<file path="src/rtl/branch_redirect_ctrl_if.sv">
// Branch redirect control bus.
//   Carries the EX-stage resolution inputs and the redirect/flush outputs
//   between the pipeline (master) and branch_redirect_ctrl (slave).
//   master : drives ex_valid, ex_jump, ex_pred_taken, ex_pc, ex_target, stall_in
//            receives pc_sel, redirect_pc, flush_if, flush_id, busy
//   slave  : the reverse directions.
//   BRANCH_REDIRECT_PERF_CNT_EN adds branch_cnt / mispred_cnt (slave outputs).
interface branch_redirect_ctrl_if #(
  parameter int unsigned XLEN = 32
);
  logic            ex_valid;
  logic            ex_jump;
  logic            ex_pred_taken;
  logic [XLEN-1:0] ex_pc;
  logic [XLEN-1:0] ex_target;
  logic            stall_in;
  logic            pc_sel;
  logic [XLEN-1:0] redirect_pc;
  logic            flush_if;
  logic            flush_id;
  logic            busy;
`ifdef BRANCH_REDIRECT_PERF_CNT_EN
  logic [31:0]     branch_cnt;
  logic [31:0]     mispred_cnt;
`endif

  modport master (
    output ex_valid, ex_jump, ex_pred_taken, ex_pc, ex_target, stall_in,
`ifdef BRANCH_REDIRECT_PERF_CNT_EN
    input  branch_cnt, mispred_cnt,
`endif
    input  pc_sel, redirect_pc, flush_if, flush_id, busy
  );

  modport slave (
    input  ex_valid, ex_jump, ex_pred_taken, ex_pc, ex_target, stall_in,
`ifdef BRANCH_REDIRECT_PERF_CNT_EN
    output branch_cnt, mispred_cnt,
`endif
    output pc_sel, redirect_pc, flush_if, flush_id, busy
  );
endinterface

</file>
<file path="src/rtl/branch_redirect_ctrl.sv">
// Branch mispredict redirect controller.
//   Detects a mispredicted control transfer in EX, registers the corrective
//   fetch address and sequences the front-end squash:
//     REDIRECT (1 cycle) : pc_sel, flush_if, flush_id
//     DRAIN (FLUSH_CYCLES-1 cycles) : flush_if only
//   Ports:
//     clk  : clock, all state on rising edge
//     rst  : synchronous active-high reset
//     bus  : branch_redirect_ctrl_if.slave (EX inputs, stall_in, redirect
//            and flush outputs, busy)
//   Parameters: FLUSH_CYCLES (1..7), XLEN (must match the bus interface).
//   Optional: define BRANCH_REDIRECT_PERF_CNT_EN for saturating branch and
//   mispredict counters on the bus.
module branch_redirect_ctrl #(
  parameter int unsigned FLUSH_CYCLES = 2,
  parameter int unsigned XLEN         = 32
) (
  input  logic                   clk,
  input  logic                   rst,
  branch_redirect_ctrl_if.slave  bus
);

  localparam logic [1:0] ST_IDLE     = 2'd0;
  localparam logic [1:0] ST_REDIRECT = 2'd1;
  localparam logic [1:0] ST_DRAIN    = 2'd2;

  localparam logic [2:0] DRAIN_LOAD  = 3'(FLUSH_CYCLES - 1);

  logic [1:0]      r_state;
  logic [2:0]      r_cnt;
  logic [XLEN-1:0] r_redirect_pc;

  logic            w_sample;
  logic            w_event;
  logic [XLEN-1:0] w_fix_pc;

  // Only IDLE, unstalled cycles look at EX; anything else is wrong-path.
  assign w_sample = bus.ex_valid & ~bus.stall_in & (r_state == ST_IDLE);
  assign w_event  = w_sample & (bus.ex_jump != bus.ex_pred_taken);
  assign w_fix_pc = bus.ex_jump ? bus.ex_target : (bus.ex_pc + XLEN'(4));

  always_ff @(posedge clk) begin
    if (rst) begin
      r_state       <= ST_IDLE;
      r_cnt         <= '0;
      r_redirect_pc <= '0;
    end else if (!bus.stall_in) begin
      case (r_state)
        ST_IDLE: begin
          if (w_event) begin
            r_state       <= ST_REDIRECT;
            r_redirect_pc <= w_fix_pc;
          end
        end
        ST_REDIRECT: begin
          if (FLUSH_CYCLES > 1) begin
            r_state <= ST_DRAIN;
            r_cnt   <= DRAIN_LOAD;
          end else begin
            r_state <= ST_IDLE;
          end
        end
        ST_DRAIN: begin
          // Leave on the edge where the count reaches zero.
          if (r_cnt <= 3'd1) begin
            r_state <= ST_IDLE;
            r_cnt   <= '0;
          end else begin
            r_cnt   <= r_cnt - 3'd1;
          end
        end
        default: begin
          r_state <= ST_IDLE;
          r_cnt   <= '0;
        end
      endcase
    end
  end

  // Outputs decode the registered state, so they appear one cycle after the
  // mispredict and freeze with it under stall.
  assign bus.pc_sel      = (r_state == ST_REDIRECT);
  assign bus.flush_id    = (r_state == ST_REDIRECT);
  assign bus.flush_if    = (r_state == ST_REDIRECT) | (r_state == ST_DRAIN);
  assign bus.busy        = (r_state != ST_IDLE);
  assign bus.redirect_pc = r_redirect_pc;

`ifdef BRANCH_REDIRECT_PERF_CNT_EN
  logic [31:0] r_branch_cnt;
  logic [31:0] r_mispred_cnt;

  always_ff @(posedge clk) begin
    if (rst) begin
      r_branch_cnt  <= '0;
      r_mispred_cnt <= '0;
    end else begin
      if (w_sample && (r_branch_cnt != '1))
        r_branch_cnt <= r_branch_cnt + 32'd1;
      if (w_event && (r_mispred_cnt != '1))
        r_mispred_cnt <= r_mispred_cnt + 32'd1;
    end
  end

  assign bus.branch_cnt  = r_branch_cnt;
  assign bus.mispred_cnt = r_mispred_cnt;
`endif

endmodule

</file>
<file path="src/flat_wrapper.sv">
// flat-port wrapper written by rule: the top's interface ports become plain ports
module branch_redirect_ctrl_flat 
#(
  parameter int unsigned FLUSH_CYCLES = 2,
  parameter int unsigned XLEN         = 32
)
  (clk, rst, bus_ex_valid, bus_ex_jump, bus_ex_pred_taken, bus_ex_pc, bus_ex_target, bus_stall_in, bus_pc_sel, bus_redirect_pc, bus_flush_if, bus_flush_id, bus_busy);
  branch_redirect_ctrl_if #(.XLEN(XLEN)) bus_i ();
  input  logic clk;
  input  logic rst;
  input wire logic [$bits(bus_i.ex_valid)-1:0] bus_ex_valid;
  input wire logic [$bits(bus_i.ex_jump)-1:0] bus_ex_jump;
  input wire logic [$bits(bus_i.ex_pred_taken)-1:0] bus_ex_pred_taken;
  input wire logic [$bits(bus_i.ex_pc)-1:0] bus_ex_pc;
  input wire logic [$bits(bus_i.ex_target)-1:0] bus_ex_target;
  input wire logic [$bits(bus_i.stall_in)-1:0] bus_stall_in;
  output wire logic [$bits(bus_i.pc_sel)-1:0] bus_pc_sel;
  output wire logic [$bits(bus_i.redirect_pc)-1:0] bus_redirect_pc;
  output wire logic [$bits(bus_i.flush_if)-1:0] bus_flush_if;
  output wire logic [$bits(bus_i.flush_id)-1:0] bus_flush_id;
  output wire logic [$bits(bus_i.busy)-1:0] bus_busy;
  assign bus_i.ex_valid = bus_ex_valid;
  assign bus_i.ex_jump = bus_ex_jump;
  assign bus_i.ex_pred_taken = bus_ex_pred_taken;
  assign bus_i.ex_pc = bus_ex_pc;
  assign bus_i.ex_target = bus_ex_target;
  assign bus_i.stall_in = bus_stall_in;
  assign bus_pc_sel = bus_i.pc_sel;
  assign bus_redirect_pc = bus_i.redirect_pc;
  assign bus_flush_if = bus_i.flush_if;
  assign bus_flush_id = bus_i.flush_id;
  assign bus_busy = bus_i.busy;
  branch_redirect_ctrl #(.FLUSH_CYCLES(FLUSH_CYCLES), .XLEN(XLEN)) u_core (.clk(clk), .rst(rst), .bus(bus_i));
endmodule
</file>
<file path="config.mk">
export PLATFORM = asap7
export DESIGN_NAME = branch_redirect_ctrl_flat
export DESIGN_NICKNAME = d
export VERILOG_FILES = /design/src/rtl/branch_redirect_ctrl_if.sv /design/src/rtl/branch_redirect_ctrl.sv /design/src/flat_wrapper.sv
export SDC_FILE = /design/constraint.sdc
export NUM_CORES = 1
export LEC_CHECK = 0
export ABC_AREA = 1
export BUFFER_PORTS_ARGS = -buffer_cell BUFx3_ASAP7_75t_R
export CORE_UTILIZATION = 45
export CORNER = BC
export CTS_BUF_LIST = BUFx8_ASAP7_75t_R
export DETAILED_ROUTE_END_ITERATION = 10
export HOLD_SLACK_MARGIN = 6.0
export PLACE_DENSITY_LB_ADDON = 0.05
export SYNTH_ARGS = -nofsm -noshare
export SYNTH_HDL_FRONTEND = slang
export SYNTH_SLANG_ARGS = --single-unit
export TNS_END_PERCENT = 1
</file>
<file path="constraint.sdc">
# times in ps, capacitances in fF
create_clock -name clk -period 200 [get_ports clk]
set_clock_uncertainty 10 [all_clocks]
set_input_delay 40 -clock clk [delete_from_list [all_inputs] [get_ports clk]]
set_output_delay 40 -clock clk [all_outputs]
set_load 2 [all_outputs]
</file>
==> key figures, run 1 <==
Drt
  • Via count: 3630
  • Final ANT Viol Nets: 0
  • DRC errors left: 0
  • Vias/cell: 6.05
  • Post-Route WL: 1050 um
  • DRT iter0 DRCs: 38
  • WL per Instance: 1.75 um
  • First-pass DRT Iterations: 2

Global routing
  • GRT Overall Usage: 9.05%
  • Remaining Overflow, GRT: 0
  • First-pass GRT wire length: 1700 um
  • Vias in the first global route: 3676
  • Largest net degree at the start of global routing: 26

Setup path
  • Type of origin of the critical path: flip-flop
  • Crit path to: bus_flush_if
  • Worst r2r path cells: 7
  • Setup crit start: u_core.r_state[1]
  • Required time of the critical path: 150 ps
  • Reg-to-reg critical path endpoint: u_core.bus.redirect_pc[27]
  • Data arrival, critical path: 142 ps
  • CP endpoint kind: primary output
  • Reg2Reg Launch Point: u_core.r_state[0]
  • Setup CP Type: reg -> out
  • Crit-path max FO: 4
  • Reg-to-reg setup timing slack: 33 ps

Layout
  • Fin nets: 599
  • Layout area overhead: 29.9%
  • Share of layout cells above drive strength 1: 44.3%
  • Fill cell count: 613
  • Fin area: 58.2 sq um
  • Antenna diode count: 0

Synthesis
  • Mapped Avg Cell Area: 0.110 sq um
  • Area leader, netlist: DFFHQNx1
  • Post-synthesis cell area: 44.8 sq um
  • Mapped Nets: 478
  • Post-synth top area share: 24.1%
  • Warnings, synthesis: 1
  • Synth top cells by count: NAND2x1, INVx1, OA21x2
  • Sequential cell area fraction in the yosys report: 24.1%
  • Yosys cell types: 25
  • #FFs+latches synth: 37
  • Top FF cell, synth: DFFHQNx1
  • Most area-consuming cells after synthesis: DFFHQNx1, NAND2x1, OA21x2
  • Asr flop ratio synth: 0%
  • Most common cell in the netlist: NAND2x1
  • Mapped Cells: 408

Timing
  • Slew HR: 82.2%
  • Worst-margin pin slew: 57.1 ps
  • Endpoints failing setup: 0
  • Final min period: 192 ps
  • Hold_ws: 15.2 ps
  • Hold Vio Cnt, Final: 0
  • Fmax: 5200 MHz
  • Final worst-path cycle share: 96.2%
  • RSZ-0062 raised after global routing: false
  • Max-slew violations: 0

Pwr
  • Flop pwr share: 39.8%
  • Power Total: 772 uW
  • Sw Pwr: 226 uW
  • Power per standard cell area: 13300 mW/mm^2
  • Pint: 546 uW
  • Logic pwr share: 32.5%
  • Clk pwr share: 27.6%
  • VDD IR-drop max: 4180 uV
  • Leakage power: 0.0398 uW
  • Sw Share: 29.2%

Floorplan
  • Initial Utilization: 46.4%
  • Core ar.: 96.6 sq um
  • I/O Pins: 106
  • Die Width: 12.0 um
  • Core Rows: 36
  • Die area: 143 sq um
  • Die H: 12.0 um

Flow run
  • Max Cap Viol: 0

Clock network
  • Post-CTS Setup Repair Bufs: 0
  • Root Buffer: BUFx8
  • Sink Count: 37
  • Resized Gates After CTS: 0
  • Cts hold-fix bufs: 0
  • H-tree levels: 2
  • TritonCTS Buffers: 5
  • Clock-pin slew on the worst setup and hold paths: 12 ps
  • CTS tree: built
  • Worst skew pair latency: 36 ps
  • Max Root-Sink Buffers: 2

Placement
  • GP Congestion: 0.532
  • Detail Placement HPWL: 888 um
  • Post-Place Cell Area: 57.3 sq um
  • # port buffers: 105

Worst hold path
  • Worst min path class: in -> reg

Status
  • Status: finished, final reports clean
[critical path, stage by stage (launching register included)]
cell      delay [ps]
DFFHQNx1          42
INVx1             16
NOR2x1            16
OR2x2             19
BUFx3             13
[cells in the final DEF, fill, tap and decap left out, drive strengths merged]
master    n
XOR2      2
AO32      1
BUF     137
NOR2     48
OAI21    21
NOR3      1
OR2       2
AND2     14
AND3      7
NAND3     7
NAND2    78
AO21     25
DFFHQN   37
OA21     55
INV      62
AOI21    18
AOI211    1
XNOR2    12
[per-stage QoR]
step / setup WS (ps) / TNS [ps] / util, % / cells
2_1_floorplan: 18.9 / 0 / - / 408
3_3_place_gp: 1.51 / 0 / 59.3 / 594
3_5_place_dp: -1.02 / -1.52 / 59.3 / 594
4_1_cts: 6.28 / 0 / 60.3 / 600
5_1_grt: 2.23 / 0 / 60.3 / 600
6_report: 7.70 / 0 / 60.3 / 600
[sequential cells by signal (all words and copies together), names as in the netlist]
name / count
u_core.r_cnt: 3
u_core.bus.redirect_pc: 32
u_core.r_state: 2
[per-layer routing]
| metal | vias to the layer above | track usage [%] | wire (um) |
|---|---|---|---|
| M5 | 0 | 3.20 | 54 |
| M7 | - | 0 | 0 |
| M1 | 1518 | - | - |
| M4 | 59 | 2.58 | 84 |
| M2 | 1866 | 20.8 | 434 |
| M3 | 187 | 17.6 | 475 |
| M6 | 0 | 0 | 0 |
[cells by family (layout without fill, tap and decap cells)]
logic type	Yosys count	count (layout)	synth area share (%)
and+or+nand+nor	157	157	33.3
DFF	37	37	24.1
AOI/OAI and AO/OA	121	121	28.2
buffers and inverters	79	199	9.34
xor gates and xnor gates	14	14	5.11
[final cells by class]
class                           instances  area [sq um]  area share [%]
Multi-Input combinational cell        292          29.8            51.3
Timing Repair Buffer                  132          11.8            20.2
Sequential cell                        37          10.8            18.5
Inverter                               61          2.76            4.74
Tap cell                               72          2.10            3.61
Clock buffer                            5         0.875            1.50
Clock inverter                          1        0.0583           0.100
[worst min path at each step]
stage / start / to / slack (ps) / cells after the start
2_1_floorplan: u_core.r_cnt[2] / u_core.r_cnt[2] / 30 / 2
6_report: bus_ex_pc[31] / u_core.bus.redirect_pc[31] / 15 / 4
3_3_place_gp: u_core.r_cnt[2] / u_core.r_cnt[2] / 31 / 2
3_5_place_dp: u_core.r_cnt[2] / u_core.r_cnt[2] / 32 / 2
4_1_cts: bus_ex_pc[31] / u_core.bus.redirect_pc[31] / 14 / 4
5_1_grt: bus_ex_pc[31] / u_core.bus.redirect_pc[31] / 15 / 4
[power by group through the flow]
stage / sequential (uW) / clock, uW / combinational (uW)
floorplan: 316 / 0 / 153
global placement: 316 / 0 / 252
detailed placement: 316 / 0 / 252
CTS: 308 / 217 / 253
global route: 308 / 223 / 262
finish: 308 / 213 / 251
(Power assumes the default switching activity.)
==> run 2, diff against run 1 <==
--- a/config.mk
+++ b/config.mk
@@ -9,7 +9,7 @@
 export BUFFER_PORTS_ARGS = -buffer_cell BUFx3_ASAP7_75t_R
 export CORE_UTILIZATION = 45
 export CORNER = BC
-export CTS_BUF_LIST = BUFx8_ASAP7_75t_R
+export CTS_BUF_LIST = BUFx16f_ASAP7_75t_R
 export DETAILED_ROUTE_END_ITERATION = 10
 export HOLD_SLACK_MARGIN = 6.0
 export PLACE_DENSITY_LB_ADDON = 0.05
==> run 2 against run 1 <==
  * Register-to-register slack barely moved
  * Critical path type unchanged
  * Worst setup slack improved by 5.4 ps
  * Sequential power barely moved
  * Routed wire length rose by 0.19%
  * Clock power rose by 63%
  * Final cell count did not move
  * Non-clock buffer count did not move
  * Combinational power barely moved
  * Global-route usage barely moved
  * Via count rose by 0.94%
==> key figures, run 2 (same netlist as run 1, synthesis figures left out) <==
Clock network
  • Sink Count: 37 (unchanged)
  • TritonCTS Buffers: 5 (unchanged)
  • Clock-pin slew on the worst setup and hold paths: 9 ps (-3 ps)
  • Max Root-Sink Buffers: 2 (unchanged)
  • Cts hold-fix bufs: 0 (unchanged)
  • Root Buffer: BUFx16f
  • Post-CTS Setup Repair Bufs: 0 (unchanged)
  • CTS tree: built
  • Resized Gates After CTS: 0 (unchanged)
  • H-tree levels: 2 (unchanged)
  • Worst skew pair latency: 31 ps (-4 ps)

Setup path
  • CP endpoint kind: primary output
  • Crit-path max FO: 4 (unchanged)
  • Slowest stage cell on the critical path: DFFHQNx1
  • CP Cell Sequence: INVx1 -> NOR2x1 -> OR2x2 -> BUFx3
  • CP peak stage delay: 41 ps (about the same)
  • Data arrival, critical path: 137 ps (-5 ps)
  • Cell family with most CP delay: flip-flops
  • Bufs and invs on worst path: 2 (unchanged)
  • Setup CP Type: reg -> out
  • Type of origin of the critical path: flip-flop
  • Required time of the critical path: 150 ps (about the same)

Placement
  • Pre-CTS WS: -1.02 ps (unchanged)
  • Detail Placement HPWL: 888 um (unchanged)
  • GP Congestion: 0.532 (unchanged)
  • Post-Place Cell Area: 57.3 sq um (unchanged)
  • # port buffers: 105 (unchanged)

Layout
  • Fin nets: 599 (unchanged)
  • Fill cell count: 603 (-1.6%)
  • Layout area overhead: 31.5%
  • Most frequent cells in the layout: BUFx3, NAND2x1, INVx1, OA21x2, NOR2x1
  • Commonest non-fill, non-tap cell in the layout: BUFx3
  • Share of layout cells above drive strength 1: 44.3% (unchanged)
  • Fin area: 58.9 sq um (+1.3%)
  • Antenna diode count: 0 (unchanged)
  • Largest register FFs: 32 (unchanged)

Drt
  • M2 wire length: 438 um (+0.92%)
  • Via count: 3664 (+0.94%)
  • Wire length on M4: 83 um (-1.2%)
  • Final ANT Viol Nets: 0 (unchanged)
  • DRT iter0 DRCs: 44 (+16%)
  • Vias/cell: 6.11 (+0.94%)
  • WL M3: 473 um (-0.42%)
  • WL per Instance: 1.75 um (+0.19%)
  • First-pass DRT Iterations: 3 (+1)
  • DRC errors left: 0 (unchanged)
  • Post-Route WL: 1050 um (+0.19%)

Pwr
  • Flop pwr share: 34.1% (-5.7 points)
  • Power Total: 908 uW (+18%)
  • VDD IR-drop max: 5590 uV (+34%)
  • Leakage power: 0.0407 uW (+2.2%)
  • Sw Share: 27.1% (-2.2 points)
  • Power per standard cell area: 15400 mW/mm^2 (+16%)
  • Logic pwr share: 27.7% (-4.8 points)
  • Clk pwr share: 38.2% (+11 points)
  • Sw Pwr: 246 uW (+8.7%)
  • Pint: 662 uW (+21%)

Global routing
  • Vias in the first global route: 3677 (+0.027%)
  • Largest net degree at the start of global routing: 26 (unchanged)
  • GRT Overall Usage: 9.04% (-0.0096 points)
  • Remaining Overflow, GRT: 0 (unchanged)
  • First-pass GRT wire length: 1700 um (about the same)

Status
  • Status: finished, final reports clean

Timing
  • Final worst-path cycle share: 93.4% (-2.7 points)
  • Hold Vio Cnt, Final: 0 (unchanged)
  • Hold_ws: 20.0 ps (+4.83 ps)
  • Endpoints failing setup: 0 (unchanged)
  • Max-slew violations: 0 (unchanged)
  • Worst setup margin: 13.1 ps (+5.43 ps)
  • RSZ-0062 raised after global routing: false
  • Worst-margin pin slew: 58.2 ps (+1.10 ps)
  • Fmax: 5350 MHz (+2.9%)
  • Slew HR: 81.8% (-0.34 points)
  • Final min period: 187 ps (-5.43 ps)
  • Setup TNS: 0 ps (unchanged)

Floorplan
  • Die H: 12.0 um (unchanged)
  • Die area: 143 sq um (unchanged)
  • Core Rows: 36 (unchanged)
  • Initial Utilization: 46.4% (unchanged)
  • I/O Pins: 106 (unchanged)
  • Core ar.: 96.6 sq um (unchanged)
  • Die Width: 12.0 um (unchanged)

Flow run
  • Max Cap Viol: 0 (unchanged)

Worst hold path
  • Worst min path class: in -> reg
==> run 2: through the flow <==
| stage | cells | util, % |
|---|---|---|
| floorplan | 408 | - |
| CTS | 600 | 61.0 |
| global placement | 594 | 59.3 |
| global route | 600 | 61.0 |
| finish | 600 | 61.0 |
| detailed placement | 594 | 59.3 |
==> run 2: worst reg2reg max path, stage delays in order, from the launching register on <==
cell and delay, ps:
DFFHQNx1 41, AND2x2 23, INVx2 9, NOR2x2 12
INVx2 10, BUFx3 25, NAND2x1 18, AOI21x1 9
==> run 2: path summary, 6_finish.rpt <==
path / start / to / slack (ps) / depth (start not counted)
max: u_core.r_state[1] / bus_flush_if / 13 / 4
max reg2reg: u_core.r_state[0] / u_core.bus.redirect_pc[25] / 32 / 7
min reg2reg: u_core.r_cnt[2] / u_core.r_cnt[2] / 32 / 2
min: bus_ex_pc[31] / u_core.bus.redirect_pc[31] / 20 / 4
==> run 2: final cells by class <==
class                      instances  area, sq um  share of cell area [%]
clock inverter                     1       0.0583                  0.0990
timing repair buffer             132         11.8                    20.0
clock buffer                       5         1.60                    2.72
tap                               72         2.10                    3.56
inverter                          61         2.76                    4.68
sequential                        37         10.8                    18.3
multi-input combinational        292         29.8                    50.6
==> run 2: power groups by stage <==
| stage | Clock [uW] | Combinational [uW] | Sequential (uW) |
|---|---|---|---|
| finish | 347 | 251 | 310 |
| global route | 357 | 263 | 310 |
| CTS | 350 | 253 | 310 |
| detailed placement | 0 | 252 | 316 |
| global placement | 0 | 252 | 316 |
| floorplan | 0 | 153 | 316 |
==> run 2: metal layers <==
layer / track usage, % / part of all wire, % / up-vias
M5: 3.28 / 5.2 / 0
M4: 2.42 / 7.9 / 60
M6: 0 / 0 / 0
M3: 17.5 / 45 / 193
M7: 0 / 0 / -
M1: - / - / 1518
M2: 20.9 / 42 / 1893
==> run 3, diff against run 2 <==
--- a/config.mk
+++ b/config.mk
@@ -5,7 +5,6 @@
 export SDC_FILE = /design/constraint.sdc
 export NUM_CORES = 1
 export LEC_CHECK = 0
-export ABC_AREA = 1
 export BUFFER_PORTS_ARGS = -buffer_cell BUFx3_ASAP7_75t_R
 export CORE_UTILIZATION = 45
 export CORNER = BC
==> run 3 against run 2 <==
  * Count of clock-buffer cells in the layout unchanged
  * Core utilization grew 5.1 points
  * First-iteration DRC count grew 110%
  * Non-clock buffer count is 18 higher
  * Synthesized cell count down 24%
  * Critical path type is now in -> reg
==> key figures, run 3 <==
Layout
  • Fin nets: 518 (-14%)
  • Multi-input logic area: 23.4 sq um (-22%)
  • Largest register FFs: 32 (unchanged)
  • Share of layout cells above drive strength 1: 54.3% (+10 points)
  • Antenna diode count: 0 (unchanged)
  • Layout area overhead: 42.4%
  • Most frequent cells in the layout: BUFx3, INVx1, OA21x2, DFFHQNx1, AO21x1
  • Register area: 10.8 sq um (unchanged)
  • Commonest non-fill, non-tap cell in the layout: BUFx3
  • Fill cell count: 512 (-15%)

Synthesis
  • Most area-consuming cells after synthesis: DFFHQNx1, OA21x2, AO21x1
  • Sequential cell area fraction in the yosys report: 28.7% (+4.7 points)
  • Yosys cell types: 30 (+20%)
  • Warnings, synthesis: 1 (unchanged)
  • Post-synthesis cell area: 37.5 sq um (-16%)
  • #FFs+latches synth: 37 (unchanged)
  • Top FF cell, synth: DFFHQNx1
  • Most common cell in the netlist: INVx1
  • Asr flop ratio synth: 0% (unchanged)
  • Area leader, netlist: DFFHQNx1
  • Synth top cells by count: INVx1, DFFHQNx1, OA21x2
  • Mapped Cells: 309 (-24%)
  • Mapped Nets: 379 (-21%)
  • Mapped Avg Cell Area: 0.122 sq um (+11%)
  • Post-synth top area share: 28.7% (+4.7 points)

Clock network
  • TritonCTS Buffers: 5 (unchanged)
  • Sink Count: 37 (unchanged)
  • Cts hold-fix bufs: 0 (unchanged)
  • Resized Gates After CTS: 0 (unchanged)
  • Root Buffer: BUFx16f
  • CTS tree: built
  • Worst skew pair latency: 31 ps (about the same)
  • Max Root-Sink Buffers: 2 (unchanged)
  • Post-CTS Setup Repair Bufs: 0 (unchanged)
  • Clock-pin slew on the worst setup and hold paths: 8 ps (about the same)
  • H-tree levels: 2 (unchanged)

Pwr
  • Power Total: 892 uW (-1.7%)
  • Power per standard cell area: 16700 mW/mm^2 (+8.3%)
  • VDD IR-drop max: 6390 uV (+14%)
  • Leakage power: 0.0381 uW (-6.2%)

Drt
  • First-pass DRT Iterations: 3 (unchanged)
  • DRT iter0 DRCs: 91 (+110%)
  • DRC errors left: 0 (unchanged)
  • Final ANT Viol Nets: 0 (unchanged)
  • Post-Route WL: 945 um (-10%)
  • Via count: 3325 (-9.3%)
  • WL per Instance: 1.83 um (+4.9%)
  • Vias/cell: 6.46 (+5.7%)

Floorplan
  • Core ar.: 80.8 sq um (-16%)
  • Core Rows: 33 (-8.3%)
  • Die area: 124 sq um (-14%)
  • I/O Pins: 106 (unchanged)
  • Initial Utilization: 46.4% (+0.055 points)
  • Die Width: 11.1 um (-7.0%)
  • Die H: 11.1 um (-7.0%)

Global routing
  • Remaining Overflow, GRT: 0 (unchanged)
  • Largest net degree at the start of global routing: 23 (-12%)
  • GRT Overall Usage: 9.57% (+0.53 points)
  • First-pass GRT wire length: 1520 um (-11%)
  • Vias in the first global route: 3283 (-11%)

Flow run
  • Max Cap Viol: 0 (unchanged)

Setup path
  • CP Cell Sequence: BUFx3 -> AND5x2 -> AND4x1 -> BUFx6f -> AND3x1 -> XNOR2x2 -> AOI211x1
  • Slowest stage cell on the critical path: AND5x2
  • Required time of the critical path: 209 ps (+59 ps)
  • CP peak stage delay: 39 ps (about the same)
  • Data arrival, critical path: 200 ps (+63 ps)
  • CP endpoint kind: flip-flop
  • Type of origin of the critical path: primary input
  • Crit-path max FO: 9 (+5)
  • Setup CP Type: in -> reg

Timing
  • Final min period: 191 ps (+4.27 ps)
  • Slew HR: 80.1% (-1.7 points)
  • Worst-margin pin slew: 63.5 ps (+5.36 ps)
  • Fmax: 5230 MHz (-2.2%)
  • Hold Vio Cnt, Final: 0 (unchanged)
  • Endpoints failing setup: 0 (unchanged)
  • Max-slew violations: 0 (unchanged)
  • Worst setup margin: 8.85 ps (-4.27 ps)
  • Final worst-path cycle share: 95.6% (+2.1 points)
  • Setup TNS: 0 ps (unchanged)
  • RSZ-0062 raised after global routing: false

Worst hold path
  • Worst min path class: in -> reg

Placement
  • Detail Placement HPWL: 763 um (-14%)
  • # port buffers: 105 (unchanged)
  • Pre-CTS WS: -25.3 ps (-24.3 ps)
  • GP Congestion: 0.543 (+2.0%)

Status
  • Status: finished, final reports clean
## run 3: changes by cell type after synthesis, sizes merged, moves of 17 or more
cell,previous run,this run
OA21,55,37
OAI21,21,1
INV,61,44
NOR2,48,8
NAND2,78,10
AND4,0,18
## run 3: cells by family after synthesis
group	after synthesis	share of synthesized area (%)
AO/OA/AOI/OAI	101	29.4
XOR/XNOR	25	11.0
buffers and inverters	62	8.93
flip-flops	37	28.7
AND/OR/NAND/NOR	84	21.9
## run 3: path summary, 6_finish.rpt
path | to | cells past startpoint | slack [ps] | startpoint
hold reg to reg | u_core.bus.redirect_pc[5] | 1 | 31 | u_core.bus.redirect_pc[5]
setup reg to reg | u_core.bus.redirect_pc[17] | 5 | 28 | u_core.r_state[1]
setup / recovery | u_core.bus.redirect_pc[27] | 7 | 9 | bus_ex_pc[2]
hold / removal | u_core.bus.redirect_pc[26] | 3 | 20 | bus_ex_pc[26]
## run 3: metrics by stage
step	utilization [%]	hold WS, ps	instances	area (sq um)
2_1_floorplan	-	29.0	309	37.5
3_3_place_gp	63.9	30.3	507	51.7
3_5_place_dp	63.9	30.1	507	51.7
4_1_cts	66.1	18.7	515	53.5
5_1_grt	66.1	18.4	515	53.5
6_report	66.1	19.7	515	53.5
## run 3: area by class of cell
| type | count | area share, % |
|---|---|---|
| Multi-Input combinational cell | 210 | 43.8 |
| Timing Repair Buffer | 150 | 25.5 |
| Sequential cell | 37 | 20.2 |
| Inverter | 44 | 3.60 |
| Tap cell | 66 | 3.60 |
| Clock buffer | 5 | 3.00 |
| Clock inverter | 3 | 0.327 |
## run 3: worst max-delay path: cells and delay by family
family,cells,cell delay [ps]
buf+inv,2,28
compound gates,1,10
simple gates,3,94
xor+xnor,1,25
## run 3: power breakdown
group	total, uW	leakage [uW]	switching, uW	internal [uW]
Sequential	308	0.00607	5.42	302
Combinational	227	0.0303	95.1	132
Clock	357	0.00173	125	232
Total	892	0.0381	225	667
## run 3: per-layer routing
metal	global-route usage [%]	wire (um)
M5	3.77	56
M4	3.00	87
M2	20.9	362
M7	0	0
M6	0	0
M3	18.9	439
